File: config.mk
export PLATFORM = ihp-sg13g2
export DESIGN_NAME = writeback_block
export DESIGN_NICKNAME = d
export VERILOG_FILES = /design/src/rtl/writeback_block_pkg.sv /design/src/rtl/writeback_block_load_extender.sv /design/src/rtl/writeback_block.sv
export SDC_FILE = /design/constraint.sdc
export NUM_CORES = 1
export LEC_CHECK = 0
export BUFFER_PORTS_ARGS = -buffer_cell sg13g2_buf_4
export CAP_MARGIN = 20
export CORE_UTILIZATION = 58
export CTS_BUF_LIST = sg13g2_buf_4 sg13g2_buf_8
export DETAILED_ROUTE_END_ITERATION = 8
export PLACE_DENSITY = 0.85
export SETUP_SLACK_MARGIN = 0.3
export SLEW_MARGIN = 20
export SYNTH_ARGS = -nofsm -noshare
export SYNTH_HDL_FRONTEND = slang
export SYNTH_SLANG_ARGS = --single-unit
File: constraint.sdc
create_clock -name clk_i -period 1.6 [get_ports clk_i]
set_input_delay 0.32 -clock clk_i [delete_from_list [all_inputs] [get_ports clk_i]]
set_output_delay 0.32 -clock clk_i [all_outputs]
set_load 0.1 [all_outputs]
File: src/rtl/writeback_block_pkg.sv
// ---------------------------------------------------------------------------
// writeback_block_pkg
// The definitions shared by the writeback stage. The testbench uses them too.
//   WORD                 : register-file data word
//   ADDR_WIDTH           : register address width (16 registers)
//   reg_file_write_sig   : whether an instruction writes a register
//   reg_file_data_source : whether the result comes from the ALU or from memory
//   mem_access_size      : load width (BYTE, HALF, FULL_WORD)
//   wb_stage_t           : contents of the writeback stage register
// ---------------------------------------------------------------------------
package writeback_block_pkg;

    localparam int WORD_WIDTH = 32;
    localparam int ADDR_WIDTH = 4;

    typedef logic [WORD_WIDTH-1:0] WORD;

    typedef enum logic {
        WRITE_DISABLE = 1'b0,
        WRITE_ENABLE  = 1'b1
    } reg_file_write_sig;

    typedef enum logic {
        FROM_ALU = 1'b0,
        FROM_MEM = 1'b1
    } reg_file_data_source;

    typedef enum logic [1:0] {
        BYTE      = 2'd0,
        HALF      = 2'd1,
        FULL_WORD = 2'd2
    } mem_access_size;

    typedef struct packed {
        reg_file_write_sig   we;
        reg_file_data_source src;
        logic [ADDR_WIDTH-1:0] addr;
        WORD                 alu;
        WORD                 mem;
        mem_access_size      size;
        logic                sgn;
        logic [1:0]          low;
    } wb_stage_t;

endpackage

File: src/rtl/writeback_block_load_extender.sv
// ---------------------------------------------------------------------------
// load_extender
// This is a combinational block. It aligns a load and extends it to a full word.
//   mem_data_i (WORD)       : raw aligned memory word
//   size_i (mem_access_size): BYTE / HALF / FULL_WORD
//   signed_i                : sign-extend when 1, zero-extend when 0
//   addr_low_i [1:0]        : byte offset of the load (little-endian)
//   data_o (WORD)           : extended load result
// For half loads, only addr_low_i[1] selects the halfword.
// ---------------------------------------------------------------------------
module load_extender
    import writeback_block_pkg::*;
(
    input  WORD            mem_data_i,
    input  mem_access_size size_i,
    input  logic           signed_i,
    input  logic [1:0]     addr_low_i,
    output WORD            data_o
);

    logic [7:0]  byte_sel;
    logic [15:0] half_sel;

    always_comb begin
        byte_sel = mem_data_i[7:0];
        case (addr_low_i)
            2'd0: byte_sel = mem_data_i[7:0];
            2'd1: byte_sel = mem_data_i[15:8];
            2'd2: byte_sel = mem_data_i[23:16];
            2'd3: byte_sel = mem_data_i[31:24];
            default: byte_sel = mem_data_i[7:0];
        endcase
        half_sel = addr_low_i[1] ? mem_data_i[31:16] : mem_data_i[15:0];
    end

    always_comb begin
        data_o = mem_data_i;
        case (size_i)
            BYTE:    data_o = {{(WORD_WIDTH-8){signed_i & byte_sel[7]}}, byte_sel};
            HALF:    data_o = {{(WORD_WIDTH-16){signed_i & half_sel[15]}}, half_sel};
            default: data_o = mem_data_i;
        endcase
    end

endmodule

File: src/rtl/writeback_block.sv
// ---------------------------------------------------------------------------
// writeback_block
// This is the pipeline writeback stage. It drives the decode-stage register-file
// write port.
// Optional feature: when WB_FORWARD_HISTORY_EN is defined, a history register
// of last cycle's write drives fwd_*_o. Otherwise fwd_*_o are tied to 0.
// Ports:
//   clk_i, reset_i           : clock and synchronous active-high reset
//   stall_i                  : hold the stage register
//   flush_i                  : load a bubble; takes priority over stall_i
//   reg_file_write_en_i      : instruction writes a register
//   reg_file_input_ctrl_sig_i: select ALU or memory result
//   reg_dest_addr_i          : destination register
//   alu_result_i, mem_data_i : candidate results
//   mem_access_size_i, mem_signed_i, mem_addr_low_i : load shaping
//   reg_file_write_en_o, reg_dest_addr_o, reg_data_o: register-file write port
//   fwd_valid_o, fwd_addr_o, fwd_data_o             : previous-cycle write
// ---------------------------------------------------------------------------
module writeback_block
    import writeback_block_pkg::*;
(
    input  logic                  clk_i,
    input  logic                  reset_i,
    input  logic                  stall_i,
    input  logic                  flush_i,
    input  reg_file_write_sig     reg_file_write_en_i,
    input  reg_file_data_source   reg_file_input_ctrl_sig_i,
    input  logic [ADDR_WIDTH-1:0] reg_dest_addr_i,
    input  WORD                   alu_result_i,
    input  WORD                   mem_data_i,
    input  mem_access_size        mem_access_size_i,
    input  logic                  mem_signed_i,
    input  logic [1:0]            mem_addr_low_i,
    output logic                  reg_file_write_en_o,
    output logic [ADDR_WIDTH-1:0] reg_dest_addr_o,
    output WORD                   reg_data_o,
    output logic                  fwd_valid_o,
    output logic [ADDR_WIDTH-1:0] fwd_addr_o,
    output WORD                   fwd_data_o
);

    wb_stage_t stage;
    logic      committed;   // the held entry has already been written
    WORD       load_data;
    logic      write_en;

    always_ff @(posedge clk_i) begin
        if (reset_i) begin
            stage     <= '0;
            committed <= 1'b0;
        end else if (flush_i) begin
            // A bubble keeps the old address and data; only the write is killed.
            stage.we  <= WRITE_DISABLE;
            committed <= 1'b0;
        end else if (!stall_i) begin
            stage.we   <= reg_file_write_en_i;
            stage.src  <= reg_file_input_ctrl_sig_i;
            stage.addr <= reg_dest_addr_i;
            stage.alu  <= alu_result_i;
            stage.mem  <= mem_data_i;
            stage.size <= mem_access_size_i;
            stage.sgn  <= mem_signed_i;
            stage.low  <= mem_addr_low_i;
            committed  <= 1'b0;
        end else if (write_en) begin
            // Stalled: the entry is written once, then suppressed while held.
            committed <= 1'b1;
        end
    end

    load_extender u_load_extender (
        .mem_data_i (stage.mem),
        .size_i     (stage.size),
        .signed_i   (stage.sgn),
        .addr_low_i (stage.low),
        .data_o     (load_data)
    );

    assign write_en            = (stage.we == WRITE_ENABLE) && !committed;
    assign reg_file_write_en_o = write_en;
    assign reg_dest_addr_o     = stage.addr;
    assign reg_data_o          = (stage.src == FROM_MEM) ? load_data : stage.alu;

`ifdef WB_FORWARD_HISTORY_EN
    logic                  hist_valid;
    logic [ADDR_WIDTH-1:0] hist_addr;
    WORD                   hist_data;

    // Address and data hold across cycles with no write; only valid drops.
    always_ff @(posedge clk_i) begin
        if (reset_i) begin
            hist_valid <= 1'b0;
            hist_addr  <= '0;
            hist_data  <= '0;
        end else if (write_en) begin
            hist_valid <= 1'b1;
            hist_addr  <= stage.addr;
            hist_data  <= reg_data_o;
        end else begin
            hist_valid <= 1'b0;
        end
    end

    assign fwd_valid_o = hist_valid;
    assign fwd_addr_o  = hist_addr;
    assign fwd_data_o  = hist_data;
`else
    assign fwd_valid_o = 1'b0;
    assign fwd_addr_o  = '0;
    assign fwd_data_o  = '0;
`endif

endmodule
[Yosys cells after proc, flatten, opt, wreduce, memory -nomap -nowiden]
Cells that the tools add are included.
W data, S select, Z words.
Storage, ports and cells
  output and inout bits: 74
  input bits: 79
  flip-flop bits (word level): 76
  logic and storage cells: 28
Operators by class
  reductions and logical operators: 7
  bitwise operators: 4
  equality and inequality tests: 4
  muxes and demuxes: 4
Operators by type and width (number)
  $pmux W32 S2: 1
  $mux W32: 1
  $pmux W8 S4: 1
  $mux W16: 1
  $eq A2 B1 Y1 const B: 2
  $eq A2 B2 Y1 const B: 2
  $logic_not A2 Y1: 2
  $reduce_or A3 Y1: 1
  $and A1 B1 Y1: 2
  $not A1 Y1: 2
  $reduce_and A2 Y1: 1
  $reduce_or A2 Y1: 1
  $logic_and A1 B1 Y1: 1
  $logic_not A1 Y1: 1

[Logic depth before layout (Yosys ltp)]
Gate-level depths: netlist (run 1).
  depth in word-level cells: 5
  gate-level depth with buffers: 7
  mapped depth without buffers: 4

[By module]
A second synthesis (run 1) with hierarchy kept.
Unflattened totals
  cells, all modules: 533
  area, all modules: 9242.0 sq um
By module, submodules not included
  writeback_block: times used 1, seq. area each 3723.1 sq um, cells an instance 411, area an instance 8083.2 sq um
  load_extender: times used 1, seq. area each 0.0 sq um, cells an instance 122, area an instance 1158.9 sq um

[Worst setup path after synthesis (run 1)]
No wires, ideal clock.
  kind: flip-flop to output port
  start point: register stage[4] (netlist name)
  end point: output port reg_data_o[6]
  path buffers: 3
  required time: 1280 ps
  data arrival time: 1364 ps
  cell stages (with the launch flop): 7
  setup slack: -84 ps
  cells stage by stage: dfrbpq_1 -> buf_2 -> buf_2 -> buf_2 -> nand2b_1 -> o21ai_1 -> o21ai_1
On the way
  longest elaborated chain between the ends: 3
  elaborated cells between the ends (all ways): 4
  classes of those cells: eq/ne: 1; mux: 2; reduce/logical: 1
Ends and longest elaborated chain
  start: declaration: RTL line writeback_block.sv:42  | wb_stage_t stage;
  $eq A2 B1 Y1 / $logic_not A2 Y1 (equally long branches): RTL line writeback_block_load_extender.sv:38  | case (size_i)
  $pmux W32 S2 *: RTL line writeback_block_load_extender.sv:38
  $mux W32 *: RTL line writeback_block.sv:82  | assign reg_data_o = (stage.src == FROM_MEM) ? load_data : stage.alu;
  end: declaration: RTL line writeback_block.sv:36  | output WORD reg_data_o,
Every way passes the cells marked *; elsewhere a longest branch is shown, timed or not.

[Worst setup path in the final report (run 1)]
  start point: register stage[1] (netlist name)
  end point: output port reg_data_o[27]
On the way
  longest elaborated chain between the ends: 5
  elaborated cells between the ends (all ways): 10
  classes of those cells: eq/ne: 3; mux: 4; bitwise: 2; reduce/logical: 1
Ends and longest elaborated chain
  $eq A2 B2 Y1 (tied with other cells): RTL line writeback_block_load_extender.sv:26  | case (addr_low_i)
  $pmux W8 S4: RTL line writeback_block_load_extender.sv:26
  $and A1 B1 Y1: RTL line writeback_block_load_extender.sv:39  | BYTE: data_o = {{(WORD_WIDTH-8){signed_i & byte_sel[7]}}, byte_sel};
  $pmux W32 S2 *: RTL line writeback_block_load_extender.sv:38
  $mux W32 *: RTL line writeback_block.sv:82
Marked as above.

==> results of run 1 <==
[per-layer routing]
metal   part of all wire  up-vias
Metal5           0.00025        -
Metal4             0.062        2
Metal3              0.41      203
Metal2              0.53     2165
Metal1                 -     2300
[how the worst max path moves through the flow]
| stage | cells past startpoint | end | slack [ns] | startpoint |
|---|---|---|---|---|
| floorplan | 5 | reg_data_o[6] | -0.05 | stage[3] |
| global placement | 8 | reg_data_o[0] | 0.14 | stage[1] |
| detailed placement | 8 | reg_data_o[0] | 0.09 | stage[1] |
| CTS | 6 | reg_data_o[17] | -0.12 | stage[1] |
| global route | 5 | reg_data_o[8] | -0.23 | stage[1] |
| finish | 6 | reg_data_o[27] | -0.16 | stage[1] |
[per-stage QoR]
| stage | worst slack [ns] | std cells | power [mW] | hold WS, ns |
|---|---|---|---|---|
| 6_report | -0.162 | 820 | 4.98 | 0.137 |
| 5_1_grt | -0.226 | 820 | 5.12 | 0.115 |
| 4_1_cts | -0.119 | 809 | 4.95 | 0.123 |
| 3_5_place_dp | 0.0932 | 785 | 3.62 | 0.288 |
| 3_3_place_gp | 0.142 | 785 | 3.61 | 0.285 |
| 2_1_floorplan | -0.0516 | 687 | 3.37 | 0.276 |
[power groups by stage]
| stage | logic (mW) | registers (mW) | clock network [mW] |
|---|---|---|---|
| CTS | 0.967 | 2.71 | 1.27 |
| floorplan | 0.658 | 2.72 | 0 |
| global placement | 0.878 | 2.73 | 0 |
| finish | 1.01 | 2.71 | 1.26 |
| global route | 1.06 | 2.72 | 1.35 |
| detailed placement | 0.891 | 2.73 | 0 |
[flip-flops by register name, summed over array words and instances, names as in the netlist]
register         cells
stage               71
committed            1
reg_dest_addr_o      4
[cell usage after synthesis (6+ instances only)]
library cell,count
nand2_1,194
a21oi_1,88
dfrbpq_1,76
buf_1,73
o21ai_1,32
inv_1,12
a21oi_2,10
a22oi_1,10
buf_2,10
a221oi_1,8
or2_1,8
nand2b_1,7
nand3b_1,7
nor2b_1,7
nand4_1,6
[cell families (layout without fill, tap and decap cells)]
logic type             Yosys count  count (layout)  synth area share
and+or+nand+nor                244             244             0.239
muxes                            4               4           0.00904
DFF                             76              76             0.464
other                            2             113           0.00181
buffers and inverters          100             233             0.102
AOI/OAI and AO/OA              150             150             0.185
[layout by cell type (no fill, tap or decap), drive strengths merged, types with 3 or more instances in the layout]
| cell type | synthesis | final |
|---|---|---|
| tielo | 1 | 37 |
| a22oi | 10 | 10 |
| nand2b | 8 | 8 |
| nand2 | 195 | 195 |
| dfrbpq | 76 | 76 |
| nand4 | 6 | 6 |
| o21ai | 32 | 32 |
| nor2 | 4 | 4 |
| tiehi | 1 | 76 |
| a221oi | 8 | 8 |
| mux2 | 4 | 4 |
| and2 | 3 | 3 |
| buf | 88 | 217 |
| a21oi | 98 | 98 |
| inv | 12 | 16 |
| nor2b | 7 | 7 |
| or2 | 8 | 8 |
| nand3b | 7 | 7 |
[final cells by class]
class,instances,area (µm²)
sequential,76,3730
multi-input combinational,398,3580
timing repair buffer,200,2730
fill,471,1940
tie,113,820
clock buffer,17,392
inverter,12,65.3
clock inverter,4,21.8
[timing repair]
| item | in CTS | in global routing |
|---|---|---|
| endpoints found under the hold margin | 0 | 0 |
| setup endpoints to repair | 32 | 32 |
| pin swaps | 14 | 21 |
| gates resized for setup | 54 | 25 |
| setup buffers | 3 | 11 |
==> results.tsv, run 1 <==
metric	value	unit
tap cells	0	
Comb pwr share	0.202	
CP required	1.28	ns
DRC	0	
core area	0.0133	mm²
Peak supply drop	0.00585	V
Die H	153	µm
row cnt	30	
critical path type	register to primary output	
Layout Nets	897	
port bufs	115	
Pins Over Slew Limit	0	
Num CTS Buffers	17	
post-synthesis cell count	576	
worst flop-to-flop path startpoint	stage[0]	
design area	0.0113	mm²
max-fanout violation count	1	
Hold EP	stage[74]	
status	complete, but fails checks	
RSZ-0062 raised after global routing	yes	
gr usage total	0.115	
Seq/Total Area, Yosys	0.464	
gr ovfl total	0	
dominant synthesized flop cell	dfrbpq_1	
CTS tree	built	
CTS root buf	buf_4	
CTS Sinks	76	
setup slack after layout	-0.162	ns
CP endpoint kind	primary output	
Die X	153	µm
DR vias	4670	
flop-to-flop setup slack	0.92	ns
power per cell area	439	mW/mm²
terminus of the critical flop-to-flop path	stage[0]	
area of placed instances	0.0103	mm²
hold_sp	flush_i	
Final ANT Viol Nets	0	
hold path depth	2	
vias in the first global route	4531	
largest net degree at the start of global routing	17	
Int Pwr	3.77	mW
P_sw	1.21	mW
Max Clk Rate	0.568	GHz
worst path cell trace	mux2_1 -> nand3_1 -> and4_2 -> buf_8 -> a21oi_2 -> buf_8	
Worst Reg2Reg Path Length in Cells	3	
Metal3 Use GR	0.167	
number of H-tree levels	4	
drt via density	5.70	
maximum clock insertion buffer count	2	
First-pass DRT Iterations	5	
Net Sw Frac	0.244	
Yosys top cell area share	0.464	
initial DRC count	379	
cell taking the most area after synthesis	dfrbpq_1	
Clock power frac	0.254	
worst-skew pair later-pin latency	0.33	ns
Metal4 Usage GRT	0.00314	
initial core utilization	0.604	
Leakage Power	223	nW
post-DP HPWL	15700	µm
grt peak-use layer	Metal2	
worst rel slew slack	0.922	
Largest stage delay, worst path	0.28	ns
final hold viol count	0	
die footprint	0.0233	mm²
worst slew pin tran	0.197	ns
number of top-level pins	153	
CP bufs+invs	2	
Hold WC Path Type	primary input to register	
CP Data Arrival Time	1.44	ns
DR WL Metal4	1270	µm
clock skew	0.00000874	ns
Crit-path slowest cell	and4_2	
CTS clock-pin slew for the worst setup and hold paths	0.03	ns
ant diodes	0	
hold-fix buffers at CTS	0	
Post-Syn Area	0.00803	mm²
Worst setup SP type	register	
Synth Area per Inst	13.9	µm²
Layout area overhead	41.3	%
antenna violations before repair	0	
post-layout minimum cycle time	1.76	ns
total negative slack	-4.03	ns
max_cap viols	0	
Flop pwr share	0.545	
YS warnings	1	
share of cells above drive strength 1	0.239	
Metal3 WL	8230	µm
final core occ	0.854	
CP max FO	8	
Synth cell types	31	
Tcrit/Tclk final	1.10	
top cells by area, synth	dfrbpq_1 46%, nand2_1 18%, a21oi_1 9.9%	
#FFs+latches synth	76	
Metal2 Resource Use GR	0.307	
total wire length	20300	µm
WL Metal2	10800	µm
failing checks	max-fanout violations, negative setup slack	
routed len/inst	24.7	µm
Setup violations, final	31	
kind of cell adding the most delay to the critical path	simple AND/OR/NAND/NOR gates	
cell mode on critical path	buf_8	
gpl congestion	0.557	
first-pass GRT wire length	30600	µm
Note: power is estimated with default switching activity, not from simulation.
==> run 2, diff against run 1 <==
--- a/config.mk
+++ b/config.mk
@@ -7,10 +7,10 @@
 export LEC_CHECK = 0
 export BUFFER_PORTS_ARGS = -buffer_cell sg13g2_buf_4
 export CAP_MARGIN = 20
-export CORE_UTILIZATION = 58
+export CORE_UTILIZATION = 54
 export CTS_BUF_LIST = sg13g2_buf_4 sg13g2_buf_8
 export DETAILED_ROUTE_END_ITERATION = 8
-export PLACE_DENSITY = 0.85
+export PLACE_DENSITY = 0.8
 export SETUP_SLACK_MARGIN = 0.3
 export SLEW_MARGIN = 20
 export SYNTH_ARGS = -nofsm -noshare
==> constraint.sdc (replaced) <==
create_clock -name clk_i -period 1.8 [get_ports clk_i]
set_input_delay 0.36 -clock clk_i [delete_from_list [all_inputs] [get_ports clk_i]]
set_output_delay 0.36 -clock clk_i [all_outputs]
set_load 0.1 [all_outputs]
==> run 2 against run 1 <==
The flow finishes with violations (max-fanout violations). Largest power group unchanged. Routed wire length is 4.4% lower. Sequential cell count stayed put. Utilization is 5.8 points lower. Setup slack better by 0.19 ns. Critical path type unchanged. Clock power is 11% lower. Critical path depth is 1 lower. Via count is 5.7% lower. Combinational power is 12% lower. Register-to-register slack better by 0.12 ns. Clock skew hardly changed.
==> results.tsv, run 2 (same netlist as run 1, synthesis figures left out) <==
metric	value	unit	change
status	complete, but fails checks		
failing checks	max-fanout violations		
CTS Sinks	76		unchanged
CP startpoint	stage[1]		
worst slew pin tran	0.197	ns	+0.0000749 ns
die footprint	0.0246	mm²	+5.7%
Final ANT Viol Nets	0		unchanged
Largest Register	stage		
share of cells above drive strength 1	0.233		-0.00598
area occupied by multi-input gates	0.00356	mm²	-0.46%
Die X	157	µm	+2.8%
Layout area overhead	41.1	%	
DR vias	4403		-5.7%
power per cell area	391	mW/mm²	-11%
Layout Nets	888		-1.0%
routed len/inst	23.9	µm	-3.4%
Num CTS Buffers	17		unchanged
post-DP HPWL	15400	µm	-2.2%
worst flop-to-flop path startpoint	stage[4]		
Peak supply drop	0.0175	V	+200%
hold_sp	flush_i		
Worst Reg2Reg Path Length in Cells	4		+1
post-layout minimum cycle time	1.77	ns	
WP depth	5		-1
clock skew	0.0000137	ns	+0.00000500 ns
total wire length	19400	µm	-4.4%
Pins Over Slew Limit	0		unchanged
PnR Total Power	4.42	mW	-11%
CP max FO	8		unchanged
First-pass DRT Iterations	5		unchanged
tap cells	0		unchanged
number of flip-flops in the largest register	71		unchanged
Hold WC Path Type	primary input to register		
initial DRC count	304		-20%
vias in the first global route	4389		-3.1%
CP required	1.44	ns	+0.16 ns
Leakage Power	277	nW	+24%
antenna violations before repair	0		unchanged
number of H-tree levels	4		unchanged
ant diodes	0		unchanged
Setup violations, final	0		-100%
Max Clk Rate	0.564	GHz	
kind of cell adding the most delay to the critical path	compound AO/OA/AOI/OAI gates		
Worst setup SP type	register		
Fillers	579		+23%
CTS clock-pin slew for the worst setup and hold paths	0.03	ns	about the same
worst path cell trace	mux2_1 -> nand3_1 -> a21o_2 -> a22oi_1 -> buf_8		
core area	0.0142	mm²	+7.1%
storage element area	0.00373	mm²	unchanged
worst rel slew slack	0.921		about the same
DRC	0		unchanged
placed cells	779		-0.76%
setup slack at placement	0.155	ns	+0.0615 ns
max-fanout violation count	1		unchanged
RSZ-0062 raised after global routing	yes		
number of top-level pins	153		unchanged
initial core utilization	0.564		-0.0403
commonest non-fill, non-tap cells in the layout	191 x nand2_1, 85 x buf_4, 76 x tiehi		
drt via density	5.43		-4.7%
setup slack after layout	0.0275	ns	+0.189 ns
worst-skew pair later-pin latency	0.33	ns	about the same
Layout Cells excl Fill	811		-1.1%
max_cap viols	0		unchanged
Largest stage delay, worst path	0.23	ns	-0.05 ns
Crit-path slowest cell	a21o_2		
port bufs	115		unchanged
final hold viol count	0		unchanged
CP Data Arrival Time	1.41	ns	-0.03 ns
row cnt	31		+3.3%
largest net degree at the start of global routing	17		unchanged
gr usage total	0.105		-0.00991
gr ovfl total	0		unchanged
hold path depth	2		unchanged
most common cell after layout, fill and taps aside	nand2_1		
CP endpoint kind	primary output		
CTS tree	built		
maximum clock insertion buffer count	2		unchanged
gpl congestion	0.538		-3.4%
Die H	157	µm	+2.8%
hold-fix buffers at CTS	0		unchanged
first-pass GRT wire length	29300	µm	-4.0%
Tcrit/Tclk final	0.985		
critical path type	register to primary output		
CP bufs+invs	1		-1
CTS root buf	buf_4		
## run 2: changes by cell type in the layout (fill, tap and decap cells not counted), sizes merged
cell  delta
buf      -9
## run 2: through the flow
stage / hold WS (ns) / setup TNS [ns] / instance area, µm² / util
finish: 0.178 / 0 / 11300 / 0.796
global route: 0.151 / -0.654 / 11300 / 0.796
CTS: 0.163 / 0 / 11200 / 0.786
detailed placement: 0.292 / 0 / 10300 / 0.721
global placement: 0.285 / 0 / 10300 / 0.721
floorplan: 0.276 / 0 / 8870 / -
## run 2: final cells by class
class                           count  share of cell area
Clock buffer                       17              0.0346
Clock inverter                      4             0.00192
Inverter                           12             0.00577
Multi-Input combinational cell    398               0.315
Sequential cell                    76               0.330
Tie cell                          113              0.0724
Timing Repair Buffer              191               0.241
## run 2: layer usage
| metal | wire [µm] | GRT usage | vias to the layer above |
|---|---|---|---|
| Metal5 | 71 | 0 | - |
| Metal4 | 1010 | 0.000742 | 8 |
| Metal3 | 7900 | 0.151 | 153 |
| Metal2 | 10400 | 0.282 | 1959 |
| Metal1 | - | - | 2283 |
## run 2: power breakdown
part           switching [mW]  internal [mW]
logic                   0.588          0.302
clock network           0.447          0.675
registers              0.0372           2.37
## run 2: worst reg2reg max path: cells and delay by family, from the launching register on
family | cells | stage delay, ns
flops | 1 | 0.23
buf+inv | 2 | 0.26
simple gates | 1 | 0.07
compound gates | 1 | 0.07
## run 2: path summary, 6_finish.rpt
kind | endpoint | slack, ns
max | reg_data_o[8] | 0.03
min | stage[74] | 0.18
max reg2reg | stage[4] | 1.04
min reg2reg | stage[40] | 0.30
## run 2: what timing repair did
| action | in CTS | in global routing |
|---|---|---|
| setup buffers | 8 | 3 |
| gates resized for setup | 68 | 12 |
| pin swaps | 18 | 19 |
| setup endpoints to repair | 32 | 32 |
| cloned | 0 | 0 |
==> run 3, diff against run 2 <==
--- a/config.mk
+++ b/config.mk
@@ -7,10 +7,10 @@
 export LEC_CHECK = 0
 export BUFFER_PORTS_ARGS = -buffer_cell sg13g2_buf_4
 export CAP_MARGIN = 20
-export CORE_UTILIZATION = 54
+export CORE_UTILIZATION = 45
 export CTS_BUF_LIST = sg13g2_buf_4 sg13g2_buf_8
 export DETAILED_ROUTE_END_ITERATION = 8
-export PLACE_DENSITY = 0.8
+export PLACE_DENSITY = 0.68
 export SETUP_SLACK_MARGIN = 0.3
 export SLEW_MARGIN = 20
 export SYNTH_ARGS = -nofsm -noshare
==> run 3 against run 2 <==
The flow still finishes with violations (max-fanout violations). First-iteration DRC count shrank 38%. Global-route usage shrank 1.1 points. Via count shrank 2.2%. Cell area grew 0.21%. Maximum frequency grew 1.6%. Non-clock buffer count grew 4. Combinational power is essentially flat. Register-to-register slack lost 0.02 ns. Utilization shrank 13 points. Critical path type unchanged. Critical endpoint is now reg_data_o[10]. Largest power group unchanged.
==> results.tsv, run 3 (same netlist as run 1, synthesis figures left out) <==
metric	value	unit	change
routed len/inst	24.0	µm	+0.35%
clock skew	0.0000251	ns	+0.0000113 ns
First-pass DRT Iterations	4		-1
Clock power frac	0.256		+0.002
Flop pwr share	0.544		about the same
CP max FO	8		unchanged
commonest non-fill, non-tap cells in the layout	193 x nand2_1, 87 x buf_4, 76 x tiehi		
Int Pwr	3.35	mW	about the same
Worst setup SP type	register		
DR WL Metal4	419	µm	-59%
flop-to-flop setup slack	1.02	ns	-0.02 ns
DR vias	4305		-2.2%
initial core utilization	0.470		-0.0943
critical path type	register to primary output		
Net Sw Frac	0.244		+0.00196
status	complete, but fails checks		
P_sw	1.08	mW	+1.1%
maximum clock insertion buffer count	2		unchanged
setup slack after layout	0.0553	ns	+0.0278 ns
CTS Sinks	76		unchanged
CP Data Arrival Time	1.38	ns	-0.03 ns
final core occ	0.664		-0.132
worst-skew pair later-pin latency	0.33	ns	about the same
port bufs	115		unchanged
CTS clock-pin slew for the worst setup and hold paths	0.03	ns	about the same
worst rel slew slack	0.923		+0.00152
number of flip-flops in the largest register	71		unchanged
CP startpoint	stage[1]		
power per cell area	391	mW/mm²	+0.11%
ant diodes	0		unchanged
post-DP HPWL	15800	µm	+2.5%
hold path depth	2		unchanged
WL Metal2	10700	µm	+2.6%
post-layout minimum cycle time	1.74	ns	-0.0278 ns
CP required	1.44	ns	about the same
tap cells	0		unchanged
terminus of the critical flop-to-flop path	stage[4]		
Hold WC Path Type	primary input to register		
Layout Nets	892		+0.45%
gr ovfl total	0		unchanged
CTS root buf	buf_4		
Pins Over Slew Limit	0		unchanged
RSZ-0062 raised after global routing	yes		
CP endpoint kind	primary output		
failing checks	max-fanout violations		
initial DRC count	188		-38%
Die H	169	µm	+7.4%
max-fanout violation count	1		unchanged
Layout area overhead	41.4	%	
Max Clk Rate	0.573	GHz	+1.6%
core area	0.0171	mm²	+20%
number of top-level pins	153		unchanged
Tcrit/Tclk final	0.969		-0.0155
Largest Register	stage		
Worst Reg2Reg Path Length in Cells	4		unchanged
final hold viol count	0		unchanged
timing endpoint of the critical path	reg_data_o[10]		
most common cell after layout, fill and taps aside	nand2_1		
Comb pwr share	0.201		about the same
Metal3 WL	8460	µm	+7.1%
Die X	169	µm	+7.4%
total wire length	19500	µm	+0.85%
gpl congestion	0.540		+0.37%
vias in the first global route	4524		+3.1%
Peak supply drop	0.00672	V	-62%
total negative slack	0	ns	unchanged
Leakage Power	448	nW	+62%
worst flop-to-flop path startpoint	stage[4]		
setup slack at placement	0.200	ns	+0.0456 ns
Num CTS Buffers	17		unchanged
die footprint	0.0284	mm²	+15%
drt via density	5.28		-2.7%
Final ANT Viol Nets	0		unchanged
largest net degree at the start of global routing	17		unchanged
gr usage total	0.0937		-0.0112
CTS tree	built		
row cnt	34		+9.7%
DRC	0		unchanged
first-pass GRT wire length	30300	µm	+3.4%
Setup violations, final	0		unchanged
worst slew pin tran	0.193	ns	-0.00381 ns
share of cells above drive strength 1	0.239		+0.00622
number of H-tree levels	4		unchanged
antenna violations before repair	0		unchanged
max_cap viols	0		unchanged
-- run 3: changes by cell type in the layout (fill, tap and decap cells not counted) --
| cell | change |
|---|---|
| nand2b_2 | +2 |
| dfrbpq_2 | +1 |
| nand2_2 | -2 |
| nand2b_1 | -2 |
| nand2_1 | +2 |
| dfrbpq_1 | -1 |
| buf_16 | -3 |
| nor3_1 | -1 |
| nor3_2 | +1 |
| buf_8 | +5 |
| buf_4 | +2 |
-- run 3: cell type report --
type                    instances  area, µm²
fillers                       843       5740
flip-flops and latches         76       3740
multi-input cells             398       3570
repair buffers                195       2740
tie cells                     113        820
clock buffers                  17        392
inverters                      12       65.3
clock inverters                 4       21.8
-- run 3: power by group through the flow --
stage | clock network, mW | registers (mW) | logic [mW]
after floorplan | 0 | 2.41 | 0.585
after global placement | 0 | 2.43 | 0.783
after detailed placement | 0 | 2.43 | 0.790
after CTS | 1.15 | 2.41 | 0.875
after global routing | 1.23 | 2.42 | 0.940
final | 1.14 | 2.41 | 0.890
-- run 3: metal layers --
| layer | global-route usage | up-vias | part of all wire |
|---|---|---|---|
| Metal1 | - | 2286 | - |
| Metal2 | 0.237 | 1948 | 0.55 |
| Metal3 | 0.146 | 71 | 0.43 |
| Metal4 | 0.00289 | 0 | 0.021 |
| Metal5 | 0 | - | 0 |
-- run 3: how the worst min path moves through the flow --
stage,to,slack (ns),start
finish,stage[74],0.17,flush_i
global route,stage[74],0.14,flush_i
CTS,stage[74],0.16,flush_i
detailed placement,stage[37],0.29,stage[37]
global placement,stage[37],0.28,stage[37]
floorplan,reg_dest_addr_o[0],0.28,reg_dest_addr_o[0]
-- run 3: per-stage QoR --
step	instance area, µm²	instances	power, mW	hold slack [ns]
2_1_floorplan	8870	687	3.00	0.276
3_3_place_gp	10300	780	3.21	0.285
3_5_place_dp	10300	780	3.22	0.289
4_1_cts	11200	808	4.44	0.159
5_1_grt	11400	815	4.59	0.140
6_report	11400	815	4.44	0.172
-- run 3: critical path, cell delays in order (launching register included) --
cell	delay [ns]
dfrbpq_2	0.21
mux2_1	0.16
nand3_1	0.16
a21o_2	0.22
a22oi_1	0.15
buf_8	0.15
-- run 3: repair_timing --
item,4_1_cts,5_1_grt
hold buffers,0,0
setup endpoints to repair,32,32
hold endpoints to repair,0,0
gates cloned,0,0
gates resized for setup,70,14
pin swaps,22,18
setup buffers,7,7
